[config.mk]
export PLATFORM = asap7
export DESIGN_NAME = alu_arbiter_flat
export DESIGN_NICKNAME = d
export VERILOG_FILES = /design/src/rtl/alu_arbiter_pkg.sv /design/src/rtl/alu_arbiter_if.sv /design/src/rtl/alu_arbiter_rr_picker.sv /design/src/rtl/alu_arbiter.sv /design/src/flat_wrapper.sv
export SDC_FILE = /design/constraint.sdc
export NUM_CORES = 1
export LEC_CHECK = 0
export BUFFER_PORTS_ARGS = -buffer_cell BUFx3_ASAP7_75t_R
export CORE_MARGIN = 2
export CORE_UTILIZATION = 56
export CORNER = BC
export CTS_BUF_LIST = BUFx8_ASAP7_75t_R
export CTS_CLUSTER_SIZE = 30
export DETAILED_ROUTE_END_ITERATION = 16
export GPL_ROUTABILITY_DRIVEN = 0
export PLACE_DENSITY_LB_ADDON = 0.05
export SYNTH_ARGS = -nofsm -noshare
export SYNTH_HDL_FRONTEND = slang
export SYNTH_SLANG_ARGS = --single-unit
[constraint.sdc]
# times in ps, capacitances in fF
create_clock -name CLK -period 340 [get_ports CLK]
set_input_delay 51 -clock CLK [delete_from_list [all_inputs] [get_ports CLK]]
set_output_delay 51 -clock CLK [all_outputs]
set_load 5 [all_outputs]
[src/rtl/alu_arbiter_pkg.sv]
// Shared types for the ALU arbiter slice.
//   aluop_t     : 4-bit ALU operation codes understood by alu_file
//   arb_state_t : arbiter FSM states (IDLE -> EXEC -> RESP)
//   idx_w()     : width of a requester index for a given requester count
package alu_arbiter_pkg;

    localparam int ALUOP_W = 4;

    typedef enum logic [ALUOP_W-1:0] {
        ALU_SLL  = 4'd0,
        ALU_SRL  = 4'd1,
        ALU_ADD  = 4'd2,
        ALU_SUB  = 4'd3,
        ALU_AND  = 4'd4,
        ALU_OR   = 4'd5,
        ALU_XOR  = 4'd6,
        ALU_NOR  = 4'd7,
        ALU_SLT  = 4'd8,
        ALU_SLTU = 4'd9
    } aluop_t;

    typedef enum logic [1:0] {
        IDLE = 2'd0,
        EXEC = 2'd1,
        RESP = 2'd2
    } arb_state_t;

    function automatic int idx_w(input int n);
        return (n > 1) ? $clog2(n) : 1;
    endfunction

endpackage

[src/rtl/alu_arbiter_if.sv]
// Requester-side bus of the ALU arbiter.
//   req_i/op_i/a_i/b_i : per-requester request, op code and operands
//   ack_o              : one-hot, one-cycle completion strobe
//   result_o, zero_o, negative_o, overflow_o : registered ALU result and flags
//   busy_o             : arbiter is executing or responding
// Modports: master = requester side, slave = arbiter side.
interface alu_arbiter_if #(
    parameter int NREQ   = 2,
    parameter int WORD_W = 32
);
    logic [NREQ-1:0]             req_i;
    logic [NREQ-1:0][3:0]        op_i;
    logic [NREQ-1:0][WORD_W-1:0] a_i;
    logic [NREQ-1:0][WORD_W-1:0] b_i;
    logic [NREQ-1:0]             ack_o;
    logic [WORD_W-1:0]           result_o;
    logic                        zero_o;
    logic                        negative_o;
    logic                        overflow_o;
    logic                        busy_o;

    modport master (
        output req_i, op_i, a_i, b_i,
        input  ack_o, result_o, zero_o, negative_o, overflow_o, busy_o
    );

    modport slave (
        input  req_i, op_i, a_i, b_i,
        output ack_o, result_o, zero_o, negative_o, overflow_o, busy_o
    );
endinterface

[src/rtl/alu_arbiter_rr_picker.sv]
// Combinational winner selection for the ALU arbiter.
// Build option: ALU_ARB_ROUNDROBIN_EN
//   defined   : round-robin, search starts at (ptr_i+1) mod NREQ and wraps
//   undefined : fixed priority, lowest index wins; no pointer port
// Ports:
//   req_i   : request vector
//   ptr_i   : last granted index (round-robin build only)
//   grant_o : one-hot grant (all zero when no request)
//   idx_o   : index of the granted requester
module alu_arbiter_rr_picker
    import alu_arbiter_pkg::*;
#(
    parameter int NREQ  = 2,
    parameter int IDX_W = idx_w(NREQ)
) (
    input  logic [NREQ-1:0]  req_i,
`ifdef ALU_ARB_ROUNDROBIN_EN
    input  logic [IDX_W-1:0] ptr_i,
`endif
    output logic [NREQ-1:0]  grant_o,
    output logic [IDX_W-1:0] idx_o
);

    logic [IDX_W-1:0] cand;
    logic             found;

    always_comb begin
        grant_o = '0;
        idx_o   = '0;
        cand    = '0;
        found   = 1'b0;
`ifdef ALU_ARB_ROUNDROBIN_EN
        // Offsets 1..NREQ visit every requester once, the last granted one last.
        for (int i = 1; i <= NREQ; i++) begin
            cand = IDX_W'((int'(ptr_i) + i) % NREQ);
            if (!found && req_i[cand]) begin
                found         = 1'b1;
                grant_o[cand] = 1'b1;
                idx_o         = cand;
            end
        end
`else
        for (int i = 0; i < NREQ; i++) begin
            cand = IDX_W'(i);
            if (!found && req_i[cand]) begin
                found         = 1'b1;
                grant_o[cand] = 1'b1;
                idx_o         = cand;
            end
        end
`endif
    end

endmodule

[src/rtl/alu_arbiter.sv]
// Shares one combinational ALU (alu_file) between NREQ requesters.
// IDLE latches the winner's op/operands, EXEC drives the ALU from those latched
// values and captures its result/flags, RESP pulses the winner's ack.
// Build option: ALU_ARB_ROUNDROBIN_EN selects round-robin instead of fixed priority.
// Ports:
//   CLK, nRST       : clock (rising edge), asynchronous active-low reset
//   bus (slave)     : requester handshake, result, flags, busy
//   alu_op_o/a/b    : to the ALU, always from the latched registers
//   alu_out_i, alu_zero_i, alu_neg_i, alu_ovf_i : from the ALU
module alu_arbiter
    import alu_arbiter_pkg::*;
#(
    parameter int NREQ   = 2,
    parameter int WORD_W = 32
) (
    input  logic                CLK,
    input  logic                nRST,
    alu_arbiter_if.slave        bus,
    output logic [ALUOP_W-1:0]  alu_op_o,
    output logic [WORD_W-1:0]   alu_a_o,
    output logic [WORD_W-1:0]   alu_b_o,
    input  logic [WORD_W-1:0]   alu_out_i,
    input  logic                alu_zero_i,
    input  logic                alu_neg_i,
    input  logic                alu_ovf_i
);

    localparam int IDX_W = idx_w(NREQ);

    arb_state_t         state_q, state_d;
    logic [IDX_W-1:0]   gnt_q;
    logic [ALUOP_W-1:0] op_q;
    logic [WORD_W-1:0]  a_q, b_q, result_q;
    logic               zero_q, neg_q, ovf_q;

    logic [NREQ-1:0]    pick_gnt;
    logic [IDX_W-1:0]   pick_idx;
    logic               pick_any;
    logic               latch_en, capture_en, busy_w;
    logic [NREQ-1:0]    ack_w;

`ifdef ALU_ARB_ROUNDROBIN_EN
    logic [IDX_W-1:0]   rr_q;

    // Reset value NREQ-1 makes requester 0 the first search candidate.
    always_ff @(posedge CLK or negedge nRST) begin
        if (!nRST) begin
            rr_q <= IDX_W'(NREQ - 1);
        end else if (latch_en) begin
            rr_q <= pick_idx;
        end
    end
`endif

    alu_arbiter_rr_picker #(
        .NREQ  (NREQ),
        .IDX_W (IDX_W)
    ) u_picker (
        .req_i   (bus.req_i),
`ifdef ALU_ARB_ROUNDROBIN_EN
        .ptr_i   (rr_q),
`endif
        .grant_o (pick_gnt),
        .idx_o   (pick_idx)
    );

    assign pick_any = |pick_gnt;

    // State register
    always_ff @(posedge CLK or negedge nRST) begin
        if (!nRST) begin
            state_q <= IDLE;
        end else begin
            state_q <= state_d;
        end
    end

    // Next-state logic
    always_comb begin
        state_d = state_q;
        case (state_q)
            IDLE:    if (pick_any) state_d = EXEC;
            EXEC:    state_d = RESP;
            RESP:    state_d = IDLE;
            default: state_d = IDLE;
        endcase
    end

    // Output / control decode
    always_comb begin
        latch_en   = 1'b0;
        capture_en = 1'b0;
        busy_w     = 1'b0;
        ack_w      = '0;
        case (state_q)
            IDLE: latch_en = pick_any;
            EXEC: begin
                capture_en = 1'b1;
                busy_w     = 1'b1;
            end
            RESP: begin
                busy_w       = 1'b1;
                ack_w[gnt_q] = 1'b1;
            end
            default: ;
        endcase
    end

    // Operand latch and result capture. Requester inputs are only looked at
    // in IDLE; later changes on them cannot disturb an op in flight.
    always_ff @(posedge CLK or negedge nRST) begin
        if (!nRST) begin
            gnt_q    <= '0;
            op_q     <= '0;
            a_q      <= '0;
            b_q      <= '0;
            result_q <= '0;
            zero_q   <= 1'b0;
            neg_q    <= 1'b0;
            ovf_q    <= 1'b0;
        end else begin
            if (latch_en) begin
                gnt_q <= pick_idx;
                op_q  <= bus.op_i[pick_idx];
                a_q   <= bus.a_i[pick_idx];
                b_q   <= bus.b_i[pick_idx];
            end
            if (capture_en) begin
                result_q <= alu_out_i;
                zero_q   <= alu_zero_i;
                neg_q    <= alu_neg_i;
                ovf_q    <= alu_ovf_i;
            end
        end
    end

    assign alu_op_o       = op_q;
    assign alu_a_o        = a_q;
    assign alu_b_o        = b_q;
    assign bus.ack_o      = ack_w;
    assign bus.busy_o     = busy_w;
    assign bus.result_o   = result_q;
    assign bus.zero_o     = zero_q;
    assign bus.negative_o = neg_q;
    assign bus.overflow_o = ovf_q;

endmodule

[src/flat_wrapper.sv]
// flat-port wrapper written by rule: the top's interface ports become plain ports
module alu_arbiter_flat import alu_arbiter_pkg::*;
#(
    parameter int NREQ   = 2,
    parameter int WORD_W = 32
)
  (CLK, nRST, alu_op_o, alu_a_o, alu_b_o, alu_out_i, alu_zero_i, alu_neg_i, alu_ovf_i, bus_req_i, bus_op_i, bus_a_i, bus_b_i, bus_ack_o, bus_result_o, bus_zero_o, bus_negative_o, bus_overflow_o, bus_busy_o);
  alu_arbiter_if #(.NREQ(NREQ), .WORD_W(WORD_W)) bus_i ();
  input  logic CLK;
  input  logic nRST;
  output logic [ALUOP_W-1:0] alu_op_o;
  output logic [WORD_W-1:0] alu_a_o;
  output logic [WORD_W-1:0] alu_b_o;
  input  logic [WORD_W-1:0] alu_out_i;
  input  logic alu_zero_i;
  input  logic alu_neg_i;
  input  logic alu_ovf_i;
  input wire logic [$bits(bus_i.req_i)-1:0] bus_req_i;
  input wire logic [$bits(bus_i.op_i)-1:0] bus_op_i;
  input wire logic [$bits(bus_i.a_i)-1:0] bus_a_i;
  input wire logic [$bits(bus_i.b_i)-1:0] bus_b_i;
  output wire logic [$bits(bus_i.ack_o)-1:0] bus_ack_o;
  output wire logic [$bits(bus_i.result_o)-1:0] bus_result_o;
  output wire logic [$bits(bus_i.zero_o)-1:0] bus_zero_o;
  output wire logic [$bits(bus_i.negative_o)-1:0] bus_negative_o;
  output wire logic [$bits(bus_i.overflow_o)-1:0] bus_overflow_o;
  output wire logic [$bits(bus_i.busy_o)-1:0] bus_busy_o;
  assign bus_i.req_i = bus_req_i;
  assign bus_i.op_i = bus_op_i;
  assign bus_i.a_i = bus_a_i;
  assign bus_i.b_i = bus_b_i;
  assign bus_ack_o = bus_i.ack_o;
  assign bus_result_o = bus_i.result_o;
  assign bus_zero_o = bus_i.zero_o;
  assign bus_negative_o = bus_i.negative_o;
  assign bus_overflow_o = bus_i.overflow_o;
  assign bus_busy_o = bus_i.busy_o;
  alu_arbiter #(.NREQ(NREQ), .WORD_W(WORD_W)) u_core (.CLK(CLK), .nRST(nRST), .bus(bus_i), .alu_op_o(alu_op_o), .alu_a_o(alu_a_o), .alu_b_o(alu_b_o), .alu_out_i(alu_out_i), .alu_zero_i(alu_zero_i), .alu_neg_i(alu_neg_i), .alu_ovf_i(alu_ovf_i));
endmodule
==> results of run 1 <==
path summary, 6_finish.rpt:
path                                                    start                                 to  slack (ps)  cells after the start
worst max-delay path            u_core.state_q[0]$_DFFE_PN0P_      u_core.alu_a_o[2]$_DFFE_PN0P_         103                      6
worst min-delay path                                     nRST  u_core.bus.overflow_o$_DFFE_PN0P_          12                      2
worst max register to register  u_core.state_q[0]$_DFFE_PN0P_      u_core.alu_a_o[2]$_DFFE_PN0P_         103                      6
worst min register to register       u_core.gnt_q$_DFFE_PN0P_           u_core.gnt_q$_DFFE_PN0P_          46                      1
max in group asynchronous                                nRST     u_core.alu_a_o[28]$_DFFE_PN0P_         234                      2
min in group CLK                                    alu_ovf_i  u_core.bus.overflow_o$_DFFE_PN0P_          28                      3
sequential cells by signal, summed over array words and instances, names as in the netlist:
signal,flops
u_core.alu_a_o,32
u_core.alu_b_o,32
u_core.bus.negative_o,1
u_core.state_q,2
u_core.bus.result_o,32
u_core.alu_op_o,4
u_core.bus.zero_o,1
u_core.gnt_q,1
u_core.bus.overflow_o,1
routing by layer:
layer  vias up  routed length [um]  part of all wire (%)
M1        2649                   -                     -
M2        3699                 742                    30
M3         557                1090                    44
M4         183                 367                    15
M5           2                 278                    11
M6           0                   0                     0
M7           -                   0                     0
metrics by stage:
stage	total power (W)	hold slack, ps	area (um^2)
after global placement	0.00287	45.2	119
final	0.00318	12.3	121
after detailed placement	0.00290	45.6	119
after floorplan	0.00236	34.1	94.4
after CTS	0.00320	27.4	121
after global routing	0.00328	17.5	121
power by group:
group | leakage, nW | internal (W) | switching [W]
Clock | 1.77 | 0.000140 | 0.000157
Combinational | 47.3 | 0.000926 | 0.00104
Sequential | 12.7 | 0.000845 | 0.0000777
critical path: cells and delay by family, from the launching register on:
family                 cells  cell delay [ps]
AO/OA/AOI/OAI              2               35
buffers and inverters      2               72
flip-flops                 1               50
AND/OR/NAND/NOR            2               47
area by class of cell:
cell class	count	area share (%)
clock buffers	10	1.45
clock inverters	5	0.302
flip-flops and latches	106	33.3
repair buffers	292	21.3
well taps	92	2.22
multi-input cells	351	33.7
tie cells	106	3.84
inverters	109	3.96
Yosys cell counts, drive strengths merged (4+ instances only):
cell type,n,share of area [%]
AND3,104,10
OR2,68,6.6
INV,109,5.3
BUF,54,4.5
OA21,68,7.7
DFFASRHQN,106,45
OA31,68,17
AO21,35,3.4
NAND2,4,0.39
cell families (layout without fill, tap and decap cells):
| family | Yosys count | after routing | share of synthesized area (%) |
|---|---|---|---|
| AND/OR/NAND/NOR | 178 | 178 | 17.3 |
| AO/OA/AOI/OAI | 173 | 173 | 28.0 |
| buffers and inverters | 163 | 416 | 9.87 |
| flip-flops | 106 | 106 | 44.7 |
| other | 1 | 106 | 0.0487 |
==> flow_summary.ini, run 1 <==
[outcome]
status = complete, no violations

[die]
die_y_um = 16.7
rows = 46
die_area_um2 = 278
core_area_um2 = 156
die_w_um = 16.7
io_pins = 281
start_util_pct = 57.5

[global_route]
grt_pass1_wl_mm = 3.75
grt-ovfl-total = 0
global_route.usage.m2_pct = 18.7
grt_pass1_vias = 6842
grtUsagem3_pct = 19.6
m4_usage_pct = 6.85
busiest_layer = M3
track_usage_pct = 10.6
grt_max_degree = 107

[synth]
syn_inst = 621
synth_area_um2 = 89.8
synth_warnings = 1
async_flop_share_pct = 100
synth_seq_area_share_pct = 44.7
ys_ff_latch = 106
synth.avg_cell_area_um2 = 0.145
synth_flop_cell = DFFASRHQNx1
ys_types = 18

[clocking]
numClockSinks = 106
cts_buffers = 9
clk_pin_slew_ps = 15
max-clock-path-buffers = 2
holdBufCountCts = 0
clk_latency_ps = 42
cts-resized-gates = 0
root_buffer = BUFx8
post-cts-setup-buffers = 0
cts_tree = built
htree_levels = 3

[power_and_ir_drop]
ir_worst_vdd_mv = 6.20
powerDensity_mw_per_mm2 = 26300
p_leak_nw = 61.7

[placed_design]
post-place-ws_ps = 117
placed_cells = 1056
numPortBuffers = 280
dp_hpwl_mm = 1.95

[sta]
period_minus_slack_ps = 237
finalHoldViolations = 0
skew_ps = 2.24
worstMarginPinSlew_ps = 282
fin_ws_ps = 103
fin_setup_tns_ps = 0
fmax_mhz = 4230
fin_crit_sh_pct = 69.6
drv_slew = 0
rsz0062_at_grt = no
finalSetupViolCount = 0
slew_headroom_pct = 11.9

[worst_setup_path]
critPathMaxStageDelay_ps = 50
critPathKind = flop to flop
worstPathMaxFanout = 38
crit_chain = AND2x2, OAI21x1, INVx2, BUFx6f, OR2x2, OA31x2
start_kind = flop
crit_slowest_cell = DFFASRHQNx1
arrival_ps = 265
endpoint_kind = flop
cp.required_ps = 369

[final_layout]
final_common_cell = BUFx3
area_delta_synth_final_pct = 34.6
register_area_um2 = 40.2
final_cell_mix = BUFx3 (289), INVx1 (108), DFFASRHQNx1 (106), TIEHIx1 (106), AND3x1 (104)
final_nets = 1150
final_cells = 1071
n_fill_cell = 784
multi_input_area_um2 = 40.7
drive_gt1_share_pct = 52.4
final_core_util_pct = 77.3
diodes = 0

[drt]
first_pass_iters = 4
drtIter0Drc = 133
num_vias = 7090
drcViolationCount = 0
wl_per_cell_um = 2.32
postRouteAntennaNets = 0
wirelength_mm = 2.48
via_per_inst = 6.62

[min_path]
hold_path.class = input port to asynchronous set/reset pin

[job]
drv_cap = 0
Note: power is estimated with default switching activity, not from simulation.
==> run 2, diff against run 1 <==
Settings changed: ABC_AREA set to 1, CORE_UTILIZATION 56 to 52.
Clock period 340 ps to 240 ps, I/O delays scaled along.
==> flow_summary.ini, run 2 <==
[final_layout]
area_delta_synth_final_pct = 33.9
diodes = 0
final_cells = 1220
final_common_cell = BUFx3
final_core_util_pct = 71.8
final_nets = 1292
final_cell_mix = BUFx3 (288), OAI21x1 (206), INVx1 (174), DFFASRHQNx1 (106), TIEHIx1 (106)
drive_gt1_share_pct = 28.5
n_fill_cell = 1052

[clocking]
numClockSinks = 106
htree_levels = 3
cts_tree = built
clk_latency_ps = 42
clk_pin_slew_ps = 17
cts_buffers = 9
root_buffer = BUFx8
max-clock-path-buffers = 2
cts-resized-gates = 0

[synth]
yosysTopAreaCellShare_pct = 42.0
synth.top_cells.by_count = OAI21x1 (206), INVx1 (175), DFFASRHQNx1 (106), NOR2x1 (106), NAND2x1 (71)
synth_most_common_cell = OAI21x1
yosys-top-cells-area = DFFASRHQNx1 (42%), OAI21x1 (25%), NOR2x1 (9.7%), INVx1 (8.0%), NAND2x1 (6.5%)
synth_largest_area_cell = DFFASRHQNx1
synth_warnings = 1
syn_inst = 755
synth.avg_cell_area_um2 = 0.127
synth_area_um2 = 95.7
synth_seq_area_share_pct = 42.0
ys_ff_latch = 106
synth_flop_cell = DFFASRHQNx1
ys_types = 12
async_flop_share_pct = 100

[sta]
fin_setup_tns_ps = 0
slew_headroom_pct = 40.9
rsz0062_at_grt = no
finalHoldViolations = 0
worstMarginPinSlew_ps = 189
skew_ps = 2.44
drv_slew = 0
period_minus_slack_ps = 194
finalSetupViolCount = 0
fmax_mhz = 5160
fin_crit_sh_pct = 80.8

[global_route]
grt_max_degree = 69
grt_pass1_vias = 6857
track_usage_pct = 9.82
grt_pass1_wl_mm = 3.80
grt-ovfl-total = 0

[drt]
first_pass_iters = 3
wl_m2_um = 804
drtIter0Drc = 115
drcViolationCount = 0
via_per_inst = 6.22
postRouteAntennaNets = 0
num_vias = 7594
route.m3.wl_mm = 1.02
wl_per_cell_um = 2.05
wirelength_mm = 2.51
route.m4.wl_um = 435

[worst_setup_path]
worstPathMaxFanout = 4
cp.required_ps = 204
critPathKind = flop to output pin
endpoint_kind = output pin
arrival_ps = 158
start_kind = flop

[power_and_ir_drop]
ir_worst_vdd_mv = 12.2
p_leak_nw = 60.7
powerDensity_mw_per_mm2 = 34700

[outcome]
status = complete, no violations

[placed_design]
placed_cells = 1203
dp_hpwl_mm = 1.97
numPortBuffers = 280

[job]
drv_cap = 0

[die]
die_area_um2 = 309
core_area_um2 = 179
die_w_um = 17.6
rows = 49
io_pins = 281
die_y_um = 17.6
start_util_pct = 53.6

[min_path]
hold_path.class = input port to flop
run 2: final timing paths:
check | startpoint | endpoint | slack (ps) | cells past startpoint
max | u_core.state_q[1]$_DFFE_PN0P_ | bus_busy_o | 46 | 4
min | bus_a_i[37] | u_core.alu_a_o[5]$_DFFE_PN0P_ | 3 | 3
min reg2reg | u_core.bus.result_o[7]$_DFFE_PN0P_ | u_core.bus.result_o[7]$_DFFE_PN0P_ | 39 | 1
max in group asynchronous | nRST | u_core.bus.result_o[5]$_DFFE_PN0P_ | 155 | 3
min in group asynchronous | nRST | u_core.bus.result_o[21]$_DFFE_PN0P_ | 6 | 2
max reg2reg | u_core.state_q[1]$_DFFE_PN0P_ | u_core.bus.result_o[13]$_DFFE_PN0P_ | 55 | 5
run 2: kinds of logic (layout without fill, tap and decap cells):
family	after synthesis	in the layout	synth area share (%)
simple gates	180	180	16.5
flops	106	106	42.0
other cells	1	106	0.0457
compound gates	241	241	29.4
buf+inv	227	489	12.1
run 2: power by group:
group / internal [W] / switching [W] / total, W
sequential: 0.00118 / 0.000158 / 0.00134
combinational: 0.000935 / 0.00173 / 0.00266
clock: 0.000216 / 0.000229 / 0.000445
total: 0.00233 / 0.00211 / 0.00444
run 2: repair_timing:
action	in CTS	in global routing
hold endpoints to repair	0	3
setup buffers	0	0
hold buffers	0	1
run 2: metrics by stage:
| stage | hold slack [ps] | worst slack (ps) | power, W | cell area, um^2 |
|---|---|---|---|---|
| global route | 0.843 | 37.1 | 0.00461 | 128 |
| detailed placement | 39.3 | 60.8 | 0.00404 | 126 |
| global placement | 39.1 | 64.8 | 0.00402 | 126 |
| CTS | 0.337 | 44.4 | 0.00448 | 128 |
| floorplan | 19.1 | 60.1 | 0.00325 | 100 |
| finish | 2.62 | 46.1 | 0.00444 | 128 |
run 2: final cells by class:
cell class / count / area (um^2) / share of cell area [%]
clock buffers: 11 / 1.92 / 1.50
clock inverters: 5 / 0.335 / 0.262
inverters: 175 / 7.67 / 5.98
multi-input cells: 421 / 44.0 / 34.3
flip-flops and latches: 106 / 40.2 / 31.3
well taps: 98 / 2.86 / 2.23
tie cells: 106 / 4.64 / 3.62
repair buffers: 298 / 26.6 / 20.7
run 2: per-layer routing:
| layer | GRT usage [%] | vias to the layer above | part of all wire [%] |
|---|---|---|---|
| M3 | 16.6 | 606 | 41 |
| M7 | 0 | - | 0 |
| M1 | - | 2899 | - |
| M5 | 5.68 | 0 | 9.9 |
| M2 | 20.7 | 3906 | 32 |
| M4 | 6.15 | 183 | 17 |
| M6 | 0 | 0 | 0 |
run 2: worst max-delay path: stages (launching register included):
cell and delay, ps:
DFFASRHQNx1 49, INVx1 12, OR2x2 23, NAND2x1 11
BUFx3 19
==> run 3, diff against run 2 <==
Clock period 240 ps to 190 ps, I/O delays scaled along.
==> flow_summary.ini, run 3 (synthesis gave the netlist of run 2 again) <==
[worst_setup_path]
crit_buf_inv = 2
regToRegEndpoint = u_core.alu_op_o[1]$_DFFE_PN0P_
r2r_cells = 5
critPathTopFamily = flip-flops
crit_chain = INVx1, OR2x2, NAND2x1, BUFx3
cp.depth = 4
worstPathMaxFanout = 6
start_kind = flop
critPathKind = flop to output pin
crit_slowest_cell = DFFASRHQNx1
arrival_ps = 153
reg2reg_slack_ps = 11
r2r-start = u_core.state_q[0]$_DFFE_PN0P_
cp.required_ps = 162
critPathMaxStageDelay_ps = 44
endpoint_kind = output pin

[drt]
wirelength_mm = 2.63
drtIter0Drc = 151
postRouteAntennaNets = 0
drcViolationCount = 0
first_pass_iters = 4
wl_per_cell_um = 1.98
num_vias = 7975
via_per_inst = 6.01

[power_and_ir_drop]
powerDensity_mw_per_mm2 = 41800
seqPwrFrac_pct = 29.5
p_sw_w = 0.00273
p_leak_nw = 66.2
comb_power_share_pct = 60.7
ir_worst_vdd_mv = 14.0
p_int_w = 0.00298
swShare_pct = 47.8
p_clk_share_pct = 9.8

[final_layout]
diodes = 0
area_delta_synth_final_pct = 42.9
final_common_cell = BUFx3
final_nets = 1400
drive_gt1_share_pct = 34.8
final_cell_mix = BUFx3 (289), OAI21x1 (206), INVx1 (174), DFFASRHQNx1 (106), TIEHIx1 (106)

[die]
start_util_pct = 53.6
die_y_um = 17.6
die_area_um2 = 309
rows = 49
io_pins = 281
core_area_um2 = 179
die_w_um = 17.6

[sta]
slew_headroom_pct = 56.2
rsz0062_at_grt = no
skew_ps = 2.82
fin_ws_ps = 8.20
period_minus_slack_ps = 182
finalHoldViolations = 0
finalSetupViolCount = 0
worstMarginPinSlew_ps = 140
fin_setup_tns_ps = 0
fin_crit_sh_pct = 95.7
fmax_mhz = 5500
drv_slew = 0

[global_route]
grt_pass1_vias = 7469
track_usage_pct = 10.3
grt_max_degree = 71
grt_pass1_wl_mm = 4.04
grt-ovfl-total = 0

[clocking]
numClockSinks = 106
htree_levels = 3
cts-resized-gates = 0
root_buffer = BUFx8
clk_pin_slew_ps = 16
cts_buffers = 9
cts_tree = built
max-clock-path-buffers = 2
clk_latency_ps = 43

[min_path]
hold_path.class = input port to asynchronous set/reset pin

[outcome]
status = complete, no violations

[job]
drv_cap = 0

[placed_design]
post-place-ws_ps = 29.8
numPortBuffers = 280
dp_hpwl_mm = 1.96
## run 3: cell types whose count changed in the layout (fill, tap and decap cells not counted), sizes merged
cell / change
CKINVDC: +1
BUF: +106
INV: +1
## run 3: final cells by class
| cell class | count | area (um^2) |
|---|---|---|
| timing repair buffer | 406 | 35.1 |
| fill | 933 | 41.8 |
| inverter | 175 | 7.67 |
| tie | 106 | 4.64 |
| clock inverter | 7 | 0.846 |
| sequential | 106 | 40.2 |
| tap | 98 | 2.86 |
| clock buffer | 9 | 1.57 |
| multi-input combinational | 421 | 44.0 |
## run 3: power by group through the flow
| stage | Combinational [W] | Sequential [W] | Clock, W |
|---|---|---|---|
| floorplan | 0.00242 | 0.00169 | 0 |
| global placement | 0.00341 | 0.00171 | 0 |
| detailed placement | 0.00343 | 0.00172 | 0 |
| CTS | 0.00349 | 0.00169 | 0.000566 |
| global route | 0.00363 | 0.00171 | 0.000584 |
| finish | 0.00347 | 0.00169 | 0.000561 |
## run 3: worst max path at each step
stage	slack [ps]	startpoint	endpoint
after detailed placement	30	u_core.state_q[1]$_DFFE_PN0P_	u_core.bus.result_o[22]$_DFFE_PN0P_
after global routing	2	u_core.state_q[1]$_DFFE_PN0P_	bus_busy_o
after floorplan	18	u_core.state_q[1]$_DFFE_PN0P_	bus_busy_o
after global placement	32	u_core.state_q[1]$_DFFE_PN0P_	u_core.bus.result_o[24]$_DFFE_PN0P_
final	8	u_core.state_q[1]$_DFFE_PN0P_	bus_busy_o
after CTS	2	u_core.state_q[0]$_DFFE_PN0P_	bus_ack_o[1]
## run 3: metrics by stage
step / hold WS (ps) / util, % / instance area (um^2) / power (W) / std cells
global placement: 39.0 / 70.9 / 127 / 0.00512 / 1206
finish: 2.56 / 76.6 / 137 / 0.00572 / 1328
detailed placement: 39.2 / 70.9 / 127 / 0.00514 / 1206
global route: 0.972 / 76.6 / 137 / 0.00592 / 1328
CTS: 3.42 / 76.6 / 137 / 0.00575 / 1327
floorplan: 11.6 / - / 100 / 0.00411 / 860
## run 3: timing repair
| item | 4_1_cts | 5_1_grt |
|---|---|---|
| hold buffers | 104 | 0 |
| setup buffers | 1 | 1 |
| setup endpoints to repair | 1 | 3 |
| endpoints found under the hold margin | 132 | 0 |
## run 3: routing by layer
| metal | GRT usage (%) | vias up | wire length, um |
|---|---|---|---|
| M5 | 4.71 | 2 | 211 |
| M1 | - | 3115 | - |
| M6 | 0.0201 | 2 | 0 |
| M3 | 18.8 | 607 | 1160 |
| M4 | 6.47 | 168 | 447 |
| M2 | 21.3 | 4081 | 807 |
| M7 | 0.148 | - | 4 |
## run 3: worst reg2reg max path, delay by kind of cell (launching register included)
kind | cells | stage delay [ps]
DFF | 1 | 48
AOI/OAI and AO/OA | 2 | 70
buffers and inverters | 2 | 45
and+or+nand+nor | 1 | 10
